**src/rtl/servo_pwm_ctrl.sv**
```systemverilog
// Pan/tilt servo controller: rate-limited, clamped position registers driving 50 Hz PWM.
// Position commits once per frame and loads into the PWM shadow at frame start; no backpressure.
module servo_pwm_ctrl #(
  parameter int PERIOD_CYC    = 2000000,
  parameter int PULSE_MIN_CYC = 100000,
  parameter int PULSE_MAX_CYC = 200000,
  parameter int PULSE_CTR_CYC = 150000,
  parameter int STEP_CYC      = 1000,
  parameter int CNT_W         = 21
) (
  input  logic             CLK,
  input  logic             RST_N,
  input  logic             servo_l,
  input  logic             servo_r,
  input  logic             servo_d,
  input  logic             servo_u,
  input  logic             home,
  output logic             SERVO_H,
  output logic             SERVO_V,
  output logic [CNT_W-1:0] pos_h,
  output logic [CNT_W-1:0] pos_v,
  output logic             frame_tick,
  output logic [1:0]       lim_h,
  output logic [1:0]       lim_v
);

  localparam logic [CNT_W-1:0] PERIOD_LAST = CNT_W'(PERIOD_CYC - 1);
  localparam logic [CNT_W-1:0] POS_MIN     = CNT_W'(PULSE_MIN_CYC);
  localparam logic [CNT_W-1:0] POS_MAX     = CNT_W'(PULSE_MAX_CYC);
  localparam logic [CNT_W-1:0] POS_CTR     = CNT_W'(PULSE_CTR_CYC);
  localparam logic [CNT_W:0]   STEP_E      = (CNT_W+1)'(STEP_CYC);
  localparam logic [CNT_W:0]   MIN_E       = (CNT_W+1)'(PULSE_MIN_CYC);
  localparam logic [CNT_W:0]   MAX_E       = (CNT_W+1)'(PULSE_MAX_CYC);

  logic [CNT_W-1:0] cnt, cnt_nxt;
  logic [CNT_W-1:0] sh_h, sh_v, sh_h_nxt, sh_v_nxt;
  logic [CNT_W-1:0] pos_h_nxt, pos_v_nxt;
  logic             run;
  logic             lat_l, lat_r, lat_d, lat_u, lat_home;
  logic             eff_l, eff_r, eff_d, eff_u, eff_home;

  // One axis of the boundary update; one extra bit keeps add/subtract from wrapping before the clamp.
  function automatic logic [CNT_W-1:0] step_pos(input logic [CNT_W-1:0] pos,
                                                input logic go_home, input logic inc,
                                                input logic dec);
    logic [CNT_W:0]   up, dn;
    logic [CNT_W-1:0] res;
    up  = {1'b0, pos} + STEP_E;
    dn  = {1'b0, pos} - STEP_E;
    res = pos;
    if (go_home)          res = POS_CTR;
    else if (inc && dec)  res = pos;
    else if (inc)         res = (up > MAX_E) ? POS_MAX : up[CNT_W-1:0];
    else if (dec)         res = (dn[CNT_W] || dn < MIN_E) ? POS_MIN : dn[CNT_W-1:0];
    return res;
  endfunction

  assign frame_tick = (cnt == PERIOD_LAST);

  // A request sampled on the tick cycle itself still counts for this boundary.
  assign eff_l    = lat_l    | servo_l;
  assign eff_r    = lat_r    | servo_r;
  assign eff_d    = lat_d    | servo_d;
  assign eff_u    = lat_u    | servo_u;
  assign eff_home = lat_home | home;

  always_comb begin
    pos_h_nxt = step_pos(pos_h, eff_home, eff_r, eff_l);
    pos_v_nxt = step_pos(pos_v, eff_home, eff_u, eff_d);
    // The first edge after reset acts as a wrap so a full pulse starts immediately.
    cnt_nxt   = (!run || frame_tick) ? '0 : cnt + 1'b1;
    sh_h_nxt  = frame_tick ? pos_h_nxt : sh_h;
    sh_v_nxt  = frame_tick ? pos_v_nxt : sh_v;
  end

  always_ff @(posedge CLK or negedge RST_N) begin
    if (!RST_N) begin
      cnt      <= '0;
      run      <= 1'b0;
      pos_h    <= POS_CTR;
      pos_v    <= POS_CTR;
      sh_h     <= POS_CTR;
      sh_v     <= POS_CTR;
      lat_l    <= 1'b0;
      lat_r    <= 1'b0;
      lat_d    <= 1'b0;
      lat_u    <= 1'b0;
      lat_home <= 1'b0;
      SERVO_H  <= 1'b0;
      SERVO_V  <= 1'b0;
      lim_h    <= 2'b00;
      lim_v    <= 2'b00;
    end else begin
      cnt      <= cnt_nxt;
      run      <= 1'b1;
      lat_l    <= eff_l    & ~frame_tick;
      lat_r    <= eff_r    & ~frame_tick;
      lat_d    <= eff_d    & ~frame_tick;
      lat_u    <= eff_u    & ~frame_tick;
      lat_home <= eff_home & ~frame_tick;
      if (frame_tick) begin
        pos_h <= pos_h_nxt;
        pos_v <= pos_v_nxt;
        lim_h <= {pos_h_nxt == POS_MAX, pos_h_nxt == POS_MIN};
        lim_v <= {pos_v_nxt == POS_MAX, pos_v_nxt == POS_MIN};
      end
      sh_h    <= sh_h_nxt;
      sh_v    <= sh_v_nxt;
      SERVO_H <= (cnt_nxt < sh_h_nxt);
      SERVO_V <= (cnt_nxt < sh_v_nxt);
    end
  end

endmodule

```
**config.mk**
```make
export PLATFORM = ihp-sg13g2
export DESIGN_NAME = servo_pwm_ctrl
export DESIGN_NICKNAME = d
export VERILOG_FILES = /design/src/rtl/servo_pwm_ctrl.sv
export SDC_FILE = /design/constraint.sdc
export NUM_CORES = 1
export LEC_CHECK = 0
export BUFFER_PORTS_ARGS = -buffer_cell sg13g2_buf_4
export CELL_PAD_IN_SITES_DETAIL_PLACEMENT = 0
export CELL_PAD_IN_SITES_GLOBAL_PLACEMENT = 1
export CORE_ASPECT_RATIO = 1.4
export CORE_MARGIN = 20
export CORE_UTILIZATION = 35
export CTS_CLUSTER_SIZE = 7
export DETAILED_ROUTE_END_ITERATION = 8
export GPL_TIMING_DRIVEN = 1
export PLACE_DENSITY_LB_ADDON = 0.1
export SYNTH_ARGS = -nofsm -noshare
export SYNTH_HDL_FRONTEND = slang
export SYNTH_SLANG_ARGS = --single-unit
```
**constraint.sdc**
```tcl
create_clock -name CLK -period 2.8 [get_ports CLK]
set_clock_uncertainty 0.1 [all_clocks]
set_input_delay 0.14 -clock CLK [delete_from_list [all_inputs] [get_ports CLK]]
set_output_delay 0.14 -clock CLK [all_outputs]
set_load 0.005 [all_outputs]
```
**ihp-sg13g2_excerpts/config.mk**
```make
# Excerpt of ihp-sg13g2/config.mk
# A value set with ?= is a default, which the design's own settings replace.
export DONT_USE_CELLS += \
sg13g2_lgcp_1 \
sg13g2_sighold \
sg13g2_slgcp_1 \
sg13g2_dfrbp_2
export CORE_MARGIN ?= 17.5
export PLACE_DENSITY ?= 0.65
export MIN_ROUTING_LAYER    ?= Metal2
export MAX_ROUTING_LAYER    ?= Metal5
```
**ihp-sg13g2_excerpts/tech.lef**
```lef
# Excerpt of ihp-sg13g2/lef/sg13g2_tech.lef
LAYER Metal2
  TYPE ROUTING ;
  DIRECTION VERTICAL ;
  PITCH 0.48 ;
  WIDTH 0.20 ;
END Metal2
LAYER Metal3
  TYPE ROUTING ;
  DIRECTION HORIZONTAL ;
  PITCH 0.42 ;
  WIDTH 0.20 ;
END Metal3
LAYER Metal4
  TYPE ROUTING ;
  DIRECTION VERTICAL ;
  PITCH 0.48 ;
  WIDTH 0.20 ;
END Metal4
LAYER Metal5
  TYPE ROUTING ;
  DIRECTION HORIZONTAL ;
  PITCH 0.42 ;
  WIDTH 0.20 ;
END Metal5
# Excerpt of ihp-sg13g2/lef/sg13g2_stdcell.lef
SITE CoreSite
  CLASS CORE ;
  SIZE 0.48 BY 3.78 ;
END CoreSite
```
**ihp-sg13g2_excerpts/setRC.tcl**
```tcl
# Excerpt of ihp-sg13g2/setRC.tcl
# Resistance in kohm and capacitance in pF, per um of wire. Final timing uses extracted values instead.
set_layer_rc -layer Metal2 -resistance 2.53519E-03 -capacitance 1.69121E-04
set_layer_rc -layer Metal3 -resistance 1.54329E-03 -capacitance 1.82832E-04
set_layer_rc -layer Metal4 -resistance 6.31424E-04 -capacitance 1.66454E-04
set_layer_rc -layer Metal5 -resistance 6.84051E-04 -capacitance 8.57431E-05
set_wire_rc -signal -resistance 2.07259E-03 -capacitance 1.73072E-04
set_wire_rc -clock -resistance 2.48603E-03 -capacitance 1.44812E-04
```
**ihp-sg13g2_excerpts/cells.lib**
```liberty
/* Excerpt of the cell library that the flow read, with its values unchanged. It holds, for a
   selection of cell families, the type with the most instances after synthesis of the first run.
   Some cells of the worst setup path after synthesis of the first run are included. Some of that
   path's arcs have their delay table, with only the index points near the path's slews and loads.
   Of an arc's conditions, only those that set its delay on the path are kept. Other cells,
   attributes and tables are omitted. */
/* ihp-sg13g2/lib/sg13g2_stdcell_typ_1p20V_25C.lib */
library (sg13g2_stdcell_typ_1p20V_25C) {
  delay_model : table_lookup;
  capacitive_load_unit (1,pf);
  leakage_power_unit : "1pW";
  time_unit : "1ns";
  voltage_unit : "1V";
  nom_temperature : 25;
  nom_voltage : 1.2;
  operating_conditions (sg13g2_stdcell_typ_1p20V_25C) {
    process : 1;
    temperature : 25;
    voltage : 1.2;
  }
  lu_table_template (TIMING_DELAY_7x7ds1) {
    variable_1 : input_net_transition;
    variable_2 : total_output_net_capacitance;
  }
  cell (sg13g2_a221oi_1) {
    area : 14.5152;
    pin (Y) {
      direction : "output";
      function : "!((A1*A2)+(B1*B2)+C1)";
      max_capacitance : 0.3;
      timing () {
        related_pin : "A2";
        timing_sense : negative_unate;
        timing_type : combinational;
        when : "(A1 * B1 * !B2 * !C1)";
        cell_rise (TIMING_DELAY_7x7ds1) {
          index_1 ("0.0186, 0.0966");
          index_2 ("0.001, 0.0234");
          values ( \
            "0.118621, 0.318279", \
            "0.148888, 0.349803" \
          );
        }
      }
    }
    pin (A1) {
      direction : "input";
      capacitance : 0.00296655;
    }
    pin (A2) {
      direction : "input";
      capacitance : 0.00300247;
    }
    pin (B1) {
      direction : "input";
      capacitance : 0.00292453;
    }
    pin (B2) {
      direction : "input";
      capacitance : 0.00302059;
    }
    pin (C1) {
      direction : "input";
      capacitance : 0.0028559;
    }
  }
  cell (sg13g2_buf_8) {
    area : 23.5872;
    pin (X) {
      direction : "output";
      function : "A";
      max_capacitance : 2.4;
      timing () {
        related_pin : "A";
        timing_sense : positive_unate;
        timing_type : combinational;
        cell_rise (TIMING_DELAY_7x7ds1) {
          index_1 ("0.174, 0.3294");
          index_2 ("0.001, 0.1872, 0.312");
          values ( \
            "0.118276, 0.194256, 0.23788", \
            "0.153844, 0.234287, 0.277558" \
          );
        }
      }
    }
    pin (A) {
      direction : "input";
      capacitance : 0.00856578;
    }
  }
  cell (sg13g2_dfrbpq_1) {
    area : 48.9888;
    cell_leakage_power : 510.516;
    pin (Q) {
      direction : "output";
      function : "IQ";
      max_capacitance : 0.3;
      timing () {
        related_pin : "CLK";
        timing_sense : non_unate;
        timing_type : rising_edge;
        cell_fall (TIMING_DELAY_7x7ds1) {
          index_1 ("0.0186, 0.0966");
          index_2 ("0.001, 0.0234");
          values ( \
            "0.154285, 0.209118", \
            "0.191894, 0.246853" \
          );
        }
      }
    }
    pin (CLK) {
      direction : "input";
      capacitance : 0.00276968;
    }
    pin (D) {
      direction : "input";
      capacitance : 0.00141962;
    }
    pin (RESET_B) {
      direction : "input";
      capacitance : 0.00508666;
    }
    ff (IQ,IQN) {
      clear : "RESET_B'";
      clocked_on : "CLK";
      next_state : "D";
    }
  }
  cell (sg13g2_nand2_1) {
    area : 7.2576;
    cell_leakage_power : 81.2456;
    pin (Y) {
      direction : "output";
      function : "!(A*B)";
      max_capacitance : 0.3;
    }
    pin (A) {
      direction : "input";
      capacitance : 0.00288593;
    }
    pin (B) {
      direction : "input";
      capacitance : 0.00297812;
    }
  }
  cell (sg13g2_nand2_2) {
    area : 10.8864;
    pin (Y) {
      direction : "output";
      function : "!(A*B)";
      max_capacitance : 0.6;
      timing () {
        related_pin : "B";
        timing_sense : negative_unate;
        timing_type : combinational;
        cell_fall (TIMING_DELAY_7x7ds1) {
          index_1 ("0.174, 0.3294");
          index_2 ("0.001, 0.0468");
          values ( \
            "0.0707263, 0.201703", \
            "0.0874377, 0.253501" \
          );
        }
      }
    }
    pin (A) {
      direction : "input";
      capacitance : 0.00559162;
    }
    pin (B) {
      direction : "input";
      capacitance : 0.00571313;
    }
  }
  cell (sg13g2_nor2_1) {
    area : 7.2576;
    cell_leakage_power : 82.9235;
    pin (Y) {
      direction : "output";
      function : "!(A+B)";
      max_capacitance : 0.3;
    }
    pin (A) {
      direction : "input";
      capacitance : 0.00304068;
    }
    pin (B) {
      direction : "input";
      capacitance : 0.00291906;
    }
  }
  cell (sg13g2_nor2b_2) {
    area : 12.7008;
    pin (Y) {
      direction : "output";
      function : "!(A+!B_N)";
      max_capacitance : 0.6;
      timing () {
        related_pin : "B_N";
        timing_sense : positive_unate;
        timing_type : combinational;
        cell_fall (TIMING_DELAY_7x7ds1) {
          index_1 ("0.0186, 0.0966, 0.174");
          index_2 ("0.001, 0.0468");
          values ( \
            "0.0700496, 0.129777", \
            "0.10684, 0.167617", \
            "0.131482, 0.193655" \
          );
        }
      }
    }
    pin (A) {
      direction : "input";
      capacitance : 0.00567165;
    }
    pin (B_N) {
      direction : "input";
      capacitance : 0.00268047;
    }
  }
  cell (sg13g2_o21ai_1) {
    area : 9.072;
    cell_leakage_power : 126.64;
    pin (Y) {
      direction : "output";
      function : "!((A1+A2)*B1)";
      max_capacitance : 0.3;
      timing () {
        related_pin : "A1";
        timing_sense : negative_unate;
        timing_type : combinational;
        cell_rise (TIMING_DELAY_7x7ds1) {
          index_1 ("0.0186, 0.0966, 0.174");
          index_2 ("0.001, 0.0234");
          values ( \
            "0.0668415, 0.223627", \
            "0.0953483, 0.256032", \
            "0.113884, 0.283765" \
          );
        }
      }
    }
    pin (A1) {
      direction : "input";
      capacitance : 0.00337155;
    }
    pin (A2) {
      direction : "input";
      capacitance : 0.0033406;
    }
    pin (B1) {
      direction : "input";
      capacitance : 0.00320963;
    }
  }
  cell (sg13g2_or4_1) {
    area : 14.5152;
    pin (X) {
      direction : "output";
      function : "(A+B+C+D)";
      max_capacitance : 0.3;
      timing () {
        related_pin : "B";
        timing_sense : positive_unate;
        timing_type : combinational;
        cell_fall (TIMING_DELAY_7x7ds1) {
          index_1 ("0.0186, 0.0966");
          index_2 ("0.001, 0.0234");
          values ( \
            "0.181325, 0.268258", \
            "0.207851, 0.294941" \
          );
        }
      }
    }
    pin (A) {
      direction : "input";
      capacitance : 0.00258785;
    }
    pin (B) {
      direction : "input";
      capacitance : 0.00249715;
    }
    pin (C) {
      direction : "input";
      capacitance : 0.00246439;
    }
    pin (D) {
      direction : "input";
      capacitance : 0.00238229;
    }
  }
}
```
# After elaboration in Yosys (flattened, before gate mapping)
# Cells that the tools add are included.
# Widths: inputs -> output; s select.
# op_classes
n_addsub	5
magnitude_cmp	6
eq_ne	5
n_mux	15
n_bitwise	11
reduce_logical	6
# op_table
cell	count
$mux 21	15
$add 21x10->22 const B	2
$gt 22x18->1 const B	2
$lt 22x17->1 const B	2
$sub 21x10->22 const B	2
$eq 21x17->1 const B	2
$eq 21x18->1 const B	2
$lt 21x21->1	2
$add 21x1->21 const B	1
$eq 21x21->1 const B	1
$and 1x1->1	5
$or 1x1->1	5
$logic_or 1x1->1	3
$logic_and 1x1->1	2
$logic_not 1->1	1
$not 1->1	1
# word_totals
regBits	117
output_inout_bits	49

# Logic depth before layout (Yosys ltp)
# Gate-level depths: netlist of the first run.
# logic_depth
word_depth	10
mapped_depth	17
depth_no_buf	13

# Worst setup path after synthesis of the first run
# OpenSTA, ideal clock, no wires.
# synth_timing
kind	register -> register
from	register pos_h[3]
to	register SERVO_H
setup_time_ps	120
t_arrival_ps	2140
required_ps	2580
slack_ps	440
path_stages_with_launch	17
n_path_buf	4
synth_period_minus_slack_ps	2360
cell_sequence	dfrbpq_1 buf_8 nor2b_2 or4_1 buf_4 a221oi_1 a22oi_1 buf_4 o21ai_1 buf_8 nor2_1 a221oi_1 nand2_2 and3_1 or4_2 nor4_2 nor2_1
# synth_between
elab_chain_cells	10
word_cells_on_any_way	13
# synth_rtl
item	line	text
start, declared	20	output logic [CNT_W-1:0] pos_h,
start signal, assigned	102	pos_h <= pos_h_nxt;
$sub 21x10->22	49	dn = {1'b0, pos} - STEP_E;
$lt 22x17->1	54	else if (dec) res = (dn[CNT_W] || dn < MIN_E) ? POS_MIN : dn[CNT_W-1:0];
$logic_or 1x1->1	54	
$mux 21 (2 in a row)	54	
$mux 21	53	else if (inc) res = (up > MAX_E) ? POS_MAX : up[CNT_W-1:0];
$mux 21 *	52	else if (inc && dec) res = pos;
$mux 21 *	51	if (go_home) res = POS_CTR;
$mux 21 *	72	sh_h_nxt = frame_tick ? pos_h_nxt : sh_h;
$lt 21x21->1 *	109	SERVO_H <= (cnt_nxt < sh_h_nxt);
end signal, assigned	109	
end, declared	18	output logic SERVO_H,
# Mark *: on every way between the ends. The rest lies on a longest branch, timed or not.
# A chain may end at the register's enable or synchronous reset.

# Final worst setup path of the first run
# layout_timing
from	register pos_v[8]
to	register SERVO_V
# layout_between
elab_chain_cells	10
word_cells_on_any_way	13
# layout_rtl
item	line	text
start, declared	21	output logic [CNT_W-1:0] pos_v,
start signal, assigned	103	pos_v <= pos_v_nxt;
$sub 21x10->22	49	
$lt 22x17->1	54	
$logic_or 1x1->1	54	
$mux 21 (2 in a row)	54	
$mux 21	53	
$mux 21 *	52	
$mux 21 *	51	
$mux 21 *	73	sh_v_nxt = frame_tick ? pos_v_nxt : sh_v;
$lt 21x21->1 *	110	SERVO_V <= (cnt_nxt < sh_v_nxt);
end signal, assigned	110	
end, declared	19	output logic SERVO_V,
# Marks and branches as above.

# Use of the excerpt's cells after synthesis of the first run
# synth_cells_by_type
cell_type	count	total_area_um2
nand2_1	151	1095.9
o21ai_1	144	1306.4
dfrbpq_1	117	5731.7
nor2_1	113	820.1
a221oi_1	35	508.0
buf_8	10	235.9
or4_1	9	130.6
nand2_2	3	32.7
nor2b_2	1	12.7
types not in the excerpt (31)	684	6708.2
all cells	1267	16582.2

# Cell delays on the worst setup path before layout of the first run
# OpenSTA, ideal clock, no wires.
# synth_path_start
kind	register -> register
launch_clock_arrival_ns	0.0000
# synth_path_arcs
cell_type	pins	edge_in_out	input_transition_ns	fanout	load_cap_pF	cell_delay_ns	t_out_ns
dfrbpq_1	CLK -> Q	rise -> fall	0.0000	2	0.0134	0.1757	0.1757
buf_8	A -> X	fall -> fall	0.0501	7	0.0220	0.0855	0.2612
nor2b_2	B_N -> Y	fall -> fall	0.0249	6	0.0202	0.0981	0.3593
or4_1	B -> X	fall -> fall	0.0487	1	0.0036	0.2014	0.5607
buf_4	A -> X	fall -> fall	0.0439	8	0.0231	0.0899	0.6506
a221oi_1	A2 -> Y	fall -> rise	0.0332	2	0.0062	0.1707	0.8213
a22oi_1	A2 -> Y	rise -> fall	0.1472	1	0.0036	0.1045	0.9258
buf_4	A -> X	fall -> fall	0.0628	6	0.0182	0.0957	1.0215
o21ai_1	A1 -> Y	fall -> rise	0.0303	4	0.0185	0.1942	1.2157
buf_8	A -> X	rise -> rise	0.2153	10	0.0335	0.1412	1.3569
nor2_1	A -> Y	rise -> fall	0.0388	1	0.0030	0.0369	1.3938
a221oi_1	A2 -> Y	fall -> rise	0.0350	2	0.0090	0.1968	1.5906
nand2_2	B -> Y	rise -> fall	0.1829	3	0.0084	0.0933	1.6839
and3_1	B -> X	fall -> fall	0.0581	1	0.0025	0.0881	1.7720
or4_2	B -> X	fall -> fall	0.0215	1	0.0054	0.2377	2.0098
nor4_2	D -> Y	fall -> rise	0.0560	1	0.0030	0.0860	2.0958
nor2_1	B -> Y	rise -> fall	0.0933	1	0.0014	0.0438	2.1395
# synth_path_end
t_arrival_ns	2.1395
required_ns	2.5797
slack_ns	0.4402

==> results of run 1 <==
flip-flops by register name (all words and copies together) (netlist names), 2 cells and up:
| name | cells |
|---|---|
| sh_h | 21 |
| pos_h | 21 |
| lim_v | 2 |
| pos_v | 21 |
| lim_h | 2 |
| cnt | 21 |
| sh_v | 21 |
worst max-delay path, cell delays in order (launching register included):
cell      delay (ns)
dfrbpq_1        0.22
nand2_1         0.17
nor4_2          0.21
buf_1           0.18
a22oi_1         0.08
a22oi_1         0.18
o21ai_1         0.15
buf_2           0.17
a221oi_1        0.18
nor2b_1         0.19
o21ai_1         0.13
nand4_1         0.13
o21ai_1         0.17
and3_1          0.21
a21oi_1         0.08
logic make-up (layout without fill, tap and decap cells):
| logic type | after synthesis | after routing | synth area share, % |
|---|---|---|---|
| AO/OA/AOI/OAI | 335 | 335 | 20.7 |
| buffers and inverters | 191 | 380 | 9.09 |
| other | 1 | 1 | 0.0438 |
| multiplexers | 9 | 9 | 1.11 |
| XOR/XNOR | 31 | 31 | 2.71 |
| flip-flops | 117 | 117 | 34.6 |
| AND/OR/NAND/NOR | 583 | 583 | 31.8 |
where the power goes:
part / internal [mW] / switching [mW] / total, mW
clock: 1.70 / 0.707 / 2.41
sequential: 2.12 / 0.00691 / 2.13
combinational: 0.0251 / 0.0537 / 0.0790
timing repair:
item | 4_1_cts | 5_1_grt
hold endpoints to repair | 5 | 0
hold buffers | 2 | 0
resized for setup | 0 | 2
setup endpoints to repair | 0 | 2
setup buffers | 0 | 3
cell type report:
cell class / instances / share of cell area, %
repair buffers: 241 / 11.7
inverters: 79 / 2.23
flip-flops and latches: 117 / 29.6
tie cells: 1 / 0.0375
clock buffers: 49 / 7.78
clock inverters: 11 / 0.310
multi-input cells: 958 / 48.3
metrics by stage:
| stage | worst slack, ns | hold WS, ns | util, % |
|---|---|---|---|
| detailed placement | 0.168 | 0.188 | 38.1 |
| global route | 0.00736 | 0.0629 | 41.6 |
| global placement | 0.200 | 0.188 | 38.1 |
| CTS | 0.170 | 0.0469 | 41.6 |
| finish | 0.116 | 0.0747 | 41.6 |
| floorplan | 0.440 | 0.137 | - |
placed cells by master (no fill, tap or decap), types with 18 or more instances in the layout:
cell type / count
buf_1: 158
nand2_1: 151
o21ai_1: 144
dfrbpq_1: 117
nor2_1: 113
inv_1: 89
a21oi_1: 82
buf_4: 58
nand3_1: 56
nor3_1: 44
a22oi_1: 38
a21o_1: 36
a221oi_1: 35
buf_8: 35
nand4_1: 32
nand2b_1: 28
nor4_1: 23
buf_2: 21
nor2b_1: 20
or2_1: 20
and2_1: 20
xnor2_1: 18
per-layer routing:
layer	vias up	routed length (um)	track usage (%)
Metal1	4903	-	-
Metal2	5035	29600	29.9
Metal3	494	19400	13.3
Metal4	2	4660	1.16
Metal5	-	5	0
worst paths after layout:
path,to,slack [ns],depth (start not counted)
setup / recovery,SERVO_V$_DFF_PN0_,0.12,14
hold / removal,lat_l$_DFF_PN0_,0.07,4
setup reg to reg,SERVO_V$_DFF_PN0_,0.12,14
hold reg to reg,sh_h[2]$_DFF_PN0_,0.20,2
max in group asynchronous,cnt[20]$_DFF_PN0_,1.49,5
min in group asynchronous,pos_h[0]$_DFFE_PN0P_,0.28,2
==> summary.md, run 1 <==
| Metric | Value |
|---|---|
| TritonCTS clock tree | built |
| WL per Instance | 36.9 um |
| Initial antenna violation count | 0 |
| Critical path peak fanout | 8 |
| Vias in the first global route | 9828 |
| Syn Nets | 1274 |
| GRT Overall Usage | 10.6% |
| Ports | 56 |
| CTS Root Cell | buf_8 |
| Area Growth Syn to Fin | 16.6% |
| Tap Count | 0 |
| Worst Hold Launch | servo_l |
| Syn Area/Cell | 13.1 um^2 |
| H-tree depth | 5 |
| Final period utilization | 95.9% |
| GRT overflow | 0 |
| Area leader, netlist | dfrbpq_1 |
| Kind of critical path | flip-flop to flip-flop |
| Mapped Cells | 1267 |
| Syn. warnings | 1 |
| Max-fanout violation count | 1 |
| Fraction of final layout cells sized beyond drive strength 1 | 10.4% |
| # Max-Cap Violations | 0 |
| Total Power | 4.62 mW |
| Lkg Pwr | 1770 nW |
| Cell area after synthesis | 16600 um^2 |
| Area occupied by multi-input gates | 9340 um^2 |
| Post-synthesis sequential area ratio | 34.6% |
| Die Ht | 298 um |
| Die Width | 224 um |
| Yosys top cell area share | 34.6% |
| Die area | 66600 um^2 |
| Power Dens Cells | 239 nW/um^2 |
| Synth unique cells | 40 |
| CTS Buffer Depth | 3 |
| DR vias/cell | 7.17 |
| Fillers | 3036 |
| Drt drc | 0 |
| CP startpoint kind | flip-flop |
| Ys flop type | dfrbpq_1 |
| WL final | 53700 um |
| Top post-synthesis cells by area | dfrbpq_1 35%, o21ai_1 7.9%, nand2_1 6.6%, nor2_1 4.9%, a21oi_1 4.5% |
| Most common library cells after synthesis | 151 x nand2_1, 144 x o21ai_1, 117 x dfrbpq_1 |
| First-pass GRT wire length | 77600 um |
| TritonCTS Buffers | 49 |
| Top-count cell post-synth | nand2_1 |
| Final hold vios | 0 |
| Antenna diodes | 0 |
| IO buf count | 55 |
| Max-slew violations | 0 |
| Failing checks | max-fanout violations |
| # placed instances | 1391 |
| Core area | 46400 um^2 |
| Post-layout instance area | 19300 um^2 |
| Crit path DAT | 2.83 ns |
| # rows | 67 |
| Critical path origin | pos_v[8]$_DFFE_PN1P_ |
| DR vias | 10400 |
| Final setup vio count | 0 |
| HPWL after detailed placement | 43800 um |
| Req. time, crit path | 2.94 ns |
| Nets | 1454 |
| Unrepaired setup endpoints after global routing | false |
| Synthesized flop and latch total | 117 |
| Post-layout min period | 2.68 ns |
| First-pass iteration count of the detailed router | 5 |
| VDD IR-drop max | 0.00451 V |
| Post-route antenna net violation count | 0 |
| R2r startpoint | pos_v[8]$_DFFE_PN1P_ |
| Post-Place Cell Area | 17700 um^2 |
| Tightest slew margin relative to the limit | 84.0% |
| Sink Count | 117 |
| FF/Latch Area | 5730 um^2 |
| Final cell count without fillers | 1456 |
| RePlAce Congestion | 0.523 |
| Worst-Margin Slew | 0.402 ns |
| Skew-Pair Late Insertion Delay | 0.37 ns |
| Clock Pin Slew Worst Setup and Hold Paths | 0.03 ns |
| Fmax | 373 MHz |
| Worst min path class | input port to flip-flop |
| Setup TNS | 0 ns |
| Status | complete, but fails checks |
| Pin count of the biggest net entering global routing | 17 |
| Drt first-iter violations | 805 |
| Initial Util | 35.7% |
| CP endpoint kind | flip-flop |
No activity file was read; power rests on OpenSTA's default activity.
==> inputs of run 2 (changes only) <==
- ABC_AREA: unset -> 0
- PLACE_DENSITY: unset -> 0.7
- PLACE_DENSITY_LB_ADDON: 0.1 -> unset
- SKIP_LAST_GASP: unset -> 1
==> run 2 against run 1 <==
Utilization rose by 0.16 points; via count up 0.70%; final area up 0.39%; maximum frequency increased by 2.5%; the flow still finishes with violations (max-fanout violations); critical path depth rose by 2; critical path type unchanged; flip-flop and latch count did not move; wire length fell by 5.9%; clock-buffer cell count stayed put; worst setup slack gained 0.066 ns.
==> summary.md, run 2 (synthesis gave the netlist of run 1 again) <==
| Metric | Value |
|---|---|
| Status | complete, but fails checks |
| Failing checks | max-fanout violations |
| Post-route antenna net violation count | 0 (unchanged) |
| Crit path buf inv count | 4 (+2) |
| Most frequent CP cell | buf_2 |
| Initial antenna violation count | 0 (unchanged) |
| RePlAce Congestion | 0.574 (+9.7%) |
| DR vias/cell | 7.20 (+0.42%) |
| CP endpoint | SERVO_H$_DFF_PN0_ |
| GRT Overall Usage | 9.87% (-0.72 points) |
| Area Growth Syn to Fin | 17.0% |
| Critical path's top delay family | simple AND/OR/NAND/NOR gates |
| Commonest non-fill, non-tap cell in the layout | buf_1 |
| IO buf count | 55 (unchanged) |
| Clock Pin Slew Worst Setup and Hold Paths | 0.02 ns (about the same) |
| CP endpoint kind | flip-flop |
| Crit-path cells | buf_1, nand2b_1, or3_2, a22oi_1, a22oi_1, o21ai_1, buf_2, buf_2, o21ai_1, a221oi_1, buf_2, nand2_2, and3_1, or4_2, nor4_2, nor2_1 |
| Sink Count | 117 (unchanged) |
| Critical path peak fanout | 8 (unchanged) |
| Max-slew violations | 0 (unchanged) |
| WL final | 50500 um (-5.9%) |
| Tap Count | 0 (unchanged) |
| Final hold vios | 0 (unchanged) |
| R2r endpoint | SERVO_H$_DFF_PN0_ |
| Max-fanout violation count | 1 (unchanged) |
| Kind of critical path | flip-flop to flip-flop |
| First-pass iteration count of the detailed router | 5 (unchanged) |
| Pin count of the biggest net entering global routing | 17 (unchanged) |
| GRT overflow | 0 (unchanged) |
| Die Ht | 298 um (unchanged) |
| Die Width | 224 um (unchanged) |
| CTS Root Cell | buf_8 |
| Final period utilization | 93.5% (-2.4 points) |
| Skew-Pair Late Insertion Delay | 0.37 ns (about the same) |
| Tightest slew margin relative to the limit | 84.0% (about the same) |
| # Max-Cap Violations | 0 (unchanged) |
| TritonCTS clock tree | built |
| Drt drc | 0 (unchanged) |
| WL per Instance | 34.6 um (-6.2%) |
| Lkg Pwr | 1770 nW (about the same) |
| Vias in the first global route | 9861 (+0.34%) |
| Core area | 46400 um^2 (unchanged) |
| Req. time, crit path | 2.94 ns (about the same) |
| Post-Place Cell Area | 17600 um^2 (-0.67%) |
| Worst-Margin Slew | 0.401 ns (-0.000252 ns) |
| Drt first-iter violations | 954 (+19%) |
| Critical path origin | pos_h[3]$_DFFE_PN0P_ |
| Initial Util | 35.7% (unchanged) |
| Worst r2r path cells | 16 (+2) |
| HPWL after detailed placement | 41000 um (-6.5%) |
| Crit path DAT | 2.76 ns (-0.07 ns) |
| CTS Buffer Depth | 3 (unchanged) |
| Post-layout instance area | 19400 um^2 (+0.39%) |
| H-tree depth | 5 (unchanged) |
| First-pass GRT wire length | 74100 um (-4.6%) |
| Crit-path max cell delay | 0.24 ns (+0.02 ns) |
| Crit path depth | 16 (+2) |
| DR vias | 10500 (+0.70%) |
| Power Dens Cells | 237 nW/um^2 (-1.0%) |
| R2r startpoint | pos_h[3]$_DFFE_PN0P_ |
| Nets | 1458 (+0.28%) |
| CP startpoint kind | flip-flop |
| Fraction of final layout cells sized beyond drive strength 1 | 10.5% (+0.11 points) |
| Most frequent cells in the layout | 162 x buf_1, 149 x nand2_1, 144 x o21ai_1 |
| Post-layout min period | 2.62 ns (-0.0664 ns) |
| Die area | 66600 um^2 (unchanged) |
| Fmax | 382 MHz (+2.5%) |
| Total Power | 4.59 mW (-0.62%) |
| TritonCTS Buffers | 49 (unchanged) |
| Worst min path class | input port to flip-flop |
| Slowest CP cell | or4_2 |
| Final setup vio count | 0 (unchanged) |
| # rows | 67 (unchanged) |
| Ports | 56 (unchanged) |
| VDD IR-drop max | 0.00456 V (+1.1%) |
| Unrepaired setup endpoints after global routing | true |
| R2r setup slk | 0.18 ns (+0.07 ns) |
| Antenna diodes | 0 (unchanged) |
run 2: cell types whose count changed in the layout (fill, tap and decap cells not counted):
cell / previous run / this run
nand2_2: 3 / 5
nor4_1: 23 / 22
nor2b_2: 2 / 1
buf_8: 35 / 38
buf_1: 158 / 162
nand2_1: 151 / 149
buf_2: 21 / 20
buf_4: 58 / 56
nor4_2: 6 / 7
nor2b_1: 20 / 21
run 2: metrics by stage:
| stage | worst slack, ns | utilization [%] | setup TNS (ns) | hold WS [ns] | std cells |
|---|---|---|---|---|---|
| after detailed placement | -0.0250 | 37.9 | -0.0341 | 0.188 | 1378 |
| after CTS | -0.000134 | 41.4 | -0.000134 | 0.0285 | 1442 |
| after global routing | -0.0245 | 41.8 | -0.0245 | 0.0397 | 1460 |
| final | 0.182 | 41.8 | 0 | 0.0327 | 1460 |
| after floorplan | 0.440 | - | 0 | 0.137 | 1267 |
| after global placement | -0.0259 | 37.9 | -0.0450 | 0.184 | 1378 |
run 2: timing repair:
| action | in CTS | in global routing |
|---|---|---|
| hold endpoints to repair | 4 | 0 |
| setup buffers | 2 | 18 |
| setup endpoints to repair | 3 | 4 |
| hold buffers | 2 | 0 |
| resized for setup | 0 | 5 |
| pin swaps | 3 | 10 |
run 2: layer usage:
layer,wire length (um),global-route usage [%],vias up
Metal3,18700,12.8,635
Metal4,6140,1.80,8
Metal1,-,-,4921
Metal5,9,0,-
Metal2,25700,26.8,4943
run 2: how the worst min path moves through the flow:
stage                                  from                end  depth (start not counted)
final                               servo_d    lat_d$_DFF_PN0_                          4
after floorplan                       RST_N  SERVO_H$_DFF_PN0_                          0
after CTS                           servo_d    lat_d$_DFF_PN0_                          4
after global placement    sh_h[7]$_DFF_PN1_  sh_h[7]$_DFF_PN1_                          2
after detailed placement  sh_h[9]$_DFF_PN0_  sh_h[9]$_DFF_PN0_                          2
after global routing                servo_d    lat_d$_DFF_PN0_                          4
run 2: report_power, final:
group | switching, mW | total [mW] | internal [mW]
sequential | 0.00708 | 2.13 | 2.12
clock | 0.680 | 2.38 | 1.70
combinational | 0.0524 | 0.0781 | 0.0256
run 2: tightest hold or removal path, delay by kind of cell:
kind          cells  cell delay, ns
buf+inv           2            0.18
simple gates      2            0.11
run 2: layout make-up:
type,count,area [um^2]
Fill cell,3015,27000
Multi-Input combinational cell,958,9360
Sequential cell,117,5730
Timing Repair Buffer,245,2320
Clock buffer,49,1500
Inverter,79,432
Clock inverter,11,59.9
Tie cell,1,7.26
==> inputs of run 3 (changes only) <==
- clock period: 2.8 -> 3.23 ns (I/O delays scaled with it)
==> run 3 against run 2 <==
Die area unchanged; wire length down 0.85%; sequential power down 13%; highest routed layer unchanged; clock power down 13%; clock-buffer cell count unchanged; non-clock buffer count down 62; final cell count down 4.2%; combinational power down 12%; the flow still finishes with violations (max-fanout violations); worst setup slack better by 0.10 ns.
==> summary.md, run 3 (synthesis gave the netlist of run 1 again) <==
| Metric | Value |
|---|---|
| # Max-Cap Violations | 0 (unchanged) |
| Crit path buf inv count | 0 (-4) |
| WL Metal2 | 25200 um (-1.8%) |
| Final worst setup slack | 0.286 ns (+0.104 ns) |
| H-tree depth | 5 (unchanged) |
| Critical path peak fanout | 8 (unchanged) |
| Final hold vios | 0 (unchanged) |
| Crit-path cells | nand2_2, nor4_2, nor2_1, o21ai_1, a22oi_1, a221oi_1, nand2_1, a22oi_1, o21ai_1, a221oi_1, nor4_2, nor2_1 |
| GRT Overall Usage | 9.84% (-0.036 points) |
| Hold depth | 4 (unchanged) |
| Comb pwr share | 1.7% (about the same) |
| Status | complete, but fails checks |
| Final hold slack | 0.104 ns (+0.0709 ns) |
| RePlAce Congestion | 0.555 (-3.3%) |
| Req. time, crit path | 3.37 ns (+0.43 ns) |
| R2r startpoint | pos_h[6]$_DFFE_PN1P_ |
| Kind of critical path | flip-flop to flip-flop |
| First-pass GRT wire length | 73400 um (-0.88%) |
| Max-fanout violation count | 1 (unchanged) |
| WL per Instance | 35.8 um (+3.6%) |
| Pin count of the biggest net entering global routing | 17 (unchanged) |
| Sequential power share | 46.2% (-0.2 points) |
| Endpoint, Worst Hold | lat_d$_DFF_PN0_ |
| VDD IR-drop max | 0.00565 V (+24%) |
| Skew-Pair Late Insertion Delay | 0.38 ns (about the same) |
| Commonest non-fill, non-tap cell in the layout | nand2_1 |
| Metal4 WL post-DR | 6320 um (+2.9%) |
| Setup TNS | 0 ns (unchanged) |
| Crit path DAT | 3.08 ns (+0.32 ns) |
| Tap Count | 0 (unchanged) |
| Drt drc | 0 (unchanged) |
| GRT overflow | 0 (unchanged) |
| Critical path's top delay family | compound AO/OA/AOI/OAI gates |
| Lkg Pwr | 1810 nW (+2.2%) |
| Power Dens Cells | 212 nW/um^2 (-10%) |
| TritonCTS clock tree | built |
| CTS Root Cell | buf_8 |
| Area Growth Syn to Fin | 13.6% |
| Post-layout instance area | 18800 um^2 (-2.9%) |
| Post-Place Cell Area | 17200 um^2 (-2.1%) |
| Ports | 56 (unchanged) |
| Max-slew violations | 0 (unchanged) |
| Die Width | 224 um (unchanged) |
| Unrepaired setup endpoints after global routing | false |
| Post-route antenna net violation count | 0 (unchanged) |
| Fraction of final layout cells sized beyond drive strength 1 | 9.37% (-1.1 points) |
| R2r endpoint | SERVO_H$_DFF_PN0_ |
| Clock power share | 52.1% (+0.2 points) |
| Die area | 66600 um^2 (unchanged) |
| Routed length on Metal3 | 18500 um (-0.89%) |
| CTS Buffer Depth | 3 (unchanged) |
| First-pass iteration count of the detailed router | 5 (unchanged) |
| Worst r2r path cells | 12 (-4) |
| Antenna diodes | 0 (unchanged) |
| Initial Util | 35.7% (unchanged) |
| Nets | 1396 (-4.3%) |
| Sw frac | 16.4% (+0.34 points) |
| Worst-Margin Slew | 0.507 ns (+0.105 ns) |
| HPWL after detailed placement | 40800 um (-0.47%) |
| DR vias | 10300 (-1.5%) |
| Fillers | 3000 (-0.50%) |
| Sink Count | 117 (unchanged) |
| Internal power | 3.34 mW (-13%) |
| Post-layout min period | 2.94 ns (+0.326 ns) |
| P_sw | 0.657 mW (-11%) |
| Total Power | 4.00 mW (-13%) |
| CP startpoint kind | flip-flop |
| Worst Hold Launch | servo_d |
| Failing checks | max-fanout violations |
| R2r setup slk | 0.29 ns (+0.10 ns) |
| IO buf count | 55 (unchanged) |
| # rows | 67 (unchanged) |
| Worst min path class | input port to flip-flop |
| WL final | 50100 um (-0.85%) |
| TritonCTS Buffers | 49 (unchanged) |
| Slowest CP cell | nor4_2 |
| CP endpoint kind | flip-flop |
| Drt first-iter violations | 1012 (+6.1%) |
| Die Ht | 298 um (unchanged) |
| Core area | 46400 um^2 (unchanged) |
| Initial antenna violation count | 0 (unchanged) |
| Tightest slew margin relative to the limit | 79.8% (-4.2 points) |
| Fmax | 340 MHz (-11%) |
| Crit-path max cell delay | 0.36 ns (+0.12 ns) |
| Setup Buffers After CTS | 0 (-2) |
| Most frequent cells in the layout | 151 x nand2_1, 144 x o21ai_1, 118 x buf_1 |
| Final setup vio count | 0 (unchanged) |
| Vias in the first global route | 9617 (-2.5%) |
| Clock Pin Slew Worst Setup and Hold Paths | 0.02 ns (about the same) |
| Pre-CTS setup slack | 0.355 ns (+0.380 ns) |
| DR vias/cell | 7.40 (+2.9%) |
| Final period utilization | 91.1% (-2.4 points) |
run 3: power groups by stage:
| stage | Sequential [mW] | Clock, mW | Combinational (mW) |
|---|---|---|---|
| floorplan | 1.86 | 0 | 0.0296 |
| global placement | 1.86 | 0 | 0.0655 |
| detailed placement | 1.86 | 0 | 0.0658 |
| CTS | 1.85 | 2.09 | 0.0687 |
| global route | 1.85 | 2.17 | 0.0755 |
| finish | 1.85 | 2.08 | 0.0685 |
run 3: timing repair:
action,4_1_cts,5_1_grt
setup endpoints to repair,0,0
hold endpoints to repair,5,0
gates resized for setup,0,0
hold buffers,3,0
run 3: cell type report:
type | count | area [um^2] | share of cell area (%)
clock inverter | 11 | 59.9 | 0.318
clock buffer | 49 | 1500 | 7.98
tie | 1 | 7.26 | 0.0385
timing repair buffer | 183 | 1770 | 9.38
inverter | 79 | 432 | 2.29
sequential | 117 | 5730 | 30.4
multi-input combinational | 958 | 9340 | 49.6
run 3: metrics by stage:
step	cells	util, %
after floorplan	1267	-
after global placement	1335	37.1
after detailed placement	1335	37.1
after CTS	1398	40.6
after global routing	1398	40.6
final	1398	40.6
run 3: per-layer routing:
layer	track usage [%]	part of all wire [%]	up-vias
Metal1	-	-	4779
Metal2	26.8	50	4951
Metal3	12.7	37	613
Metal4	1.70	13	6
Metal5	0	0.044	-
run 3: tightest hold or removal path, delay by kind of cell:
kind	cells	cell delay [ns]
buffers and inverters	2	0.20
and+or+nand+nor	2	0.14
run 3: worst max path at each step:
| stage | startpoint | endpoint | slack (ns) | depth (start not counted) |
|---|---|---|---|---|
| floorplan | pos_h[3]$_DFFE_PN0P_ | SERVO_H$_DFF_PN0_ | 0.87 | 16 |
| global placement | pos_h[6]$_DFFE_PN1P_ | SERVO_H$_DFF_PN0_ | 0.38 | 12 |
| detailed placement | pos_h[6]$_DFFE_PN1P_ | SERVO_H$_DFF_PN0_ | 0.35 | 12 |
| CTS | pos_h[6]$_DFFE_PN1P_ | SERVO_H$_DFF_PN0_ | 0.33 | 12 |
| global route | pos_h[6]$_DFFE_PN1P_ | SERVO_H$_DFF_PN0_ | 0.07 | 12 |
| finish | pos_h[6]$_DFFE_PN1P_ | SERVO_H$_DFF_PN0_ | 0.29 | 12 |
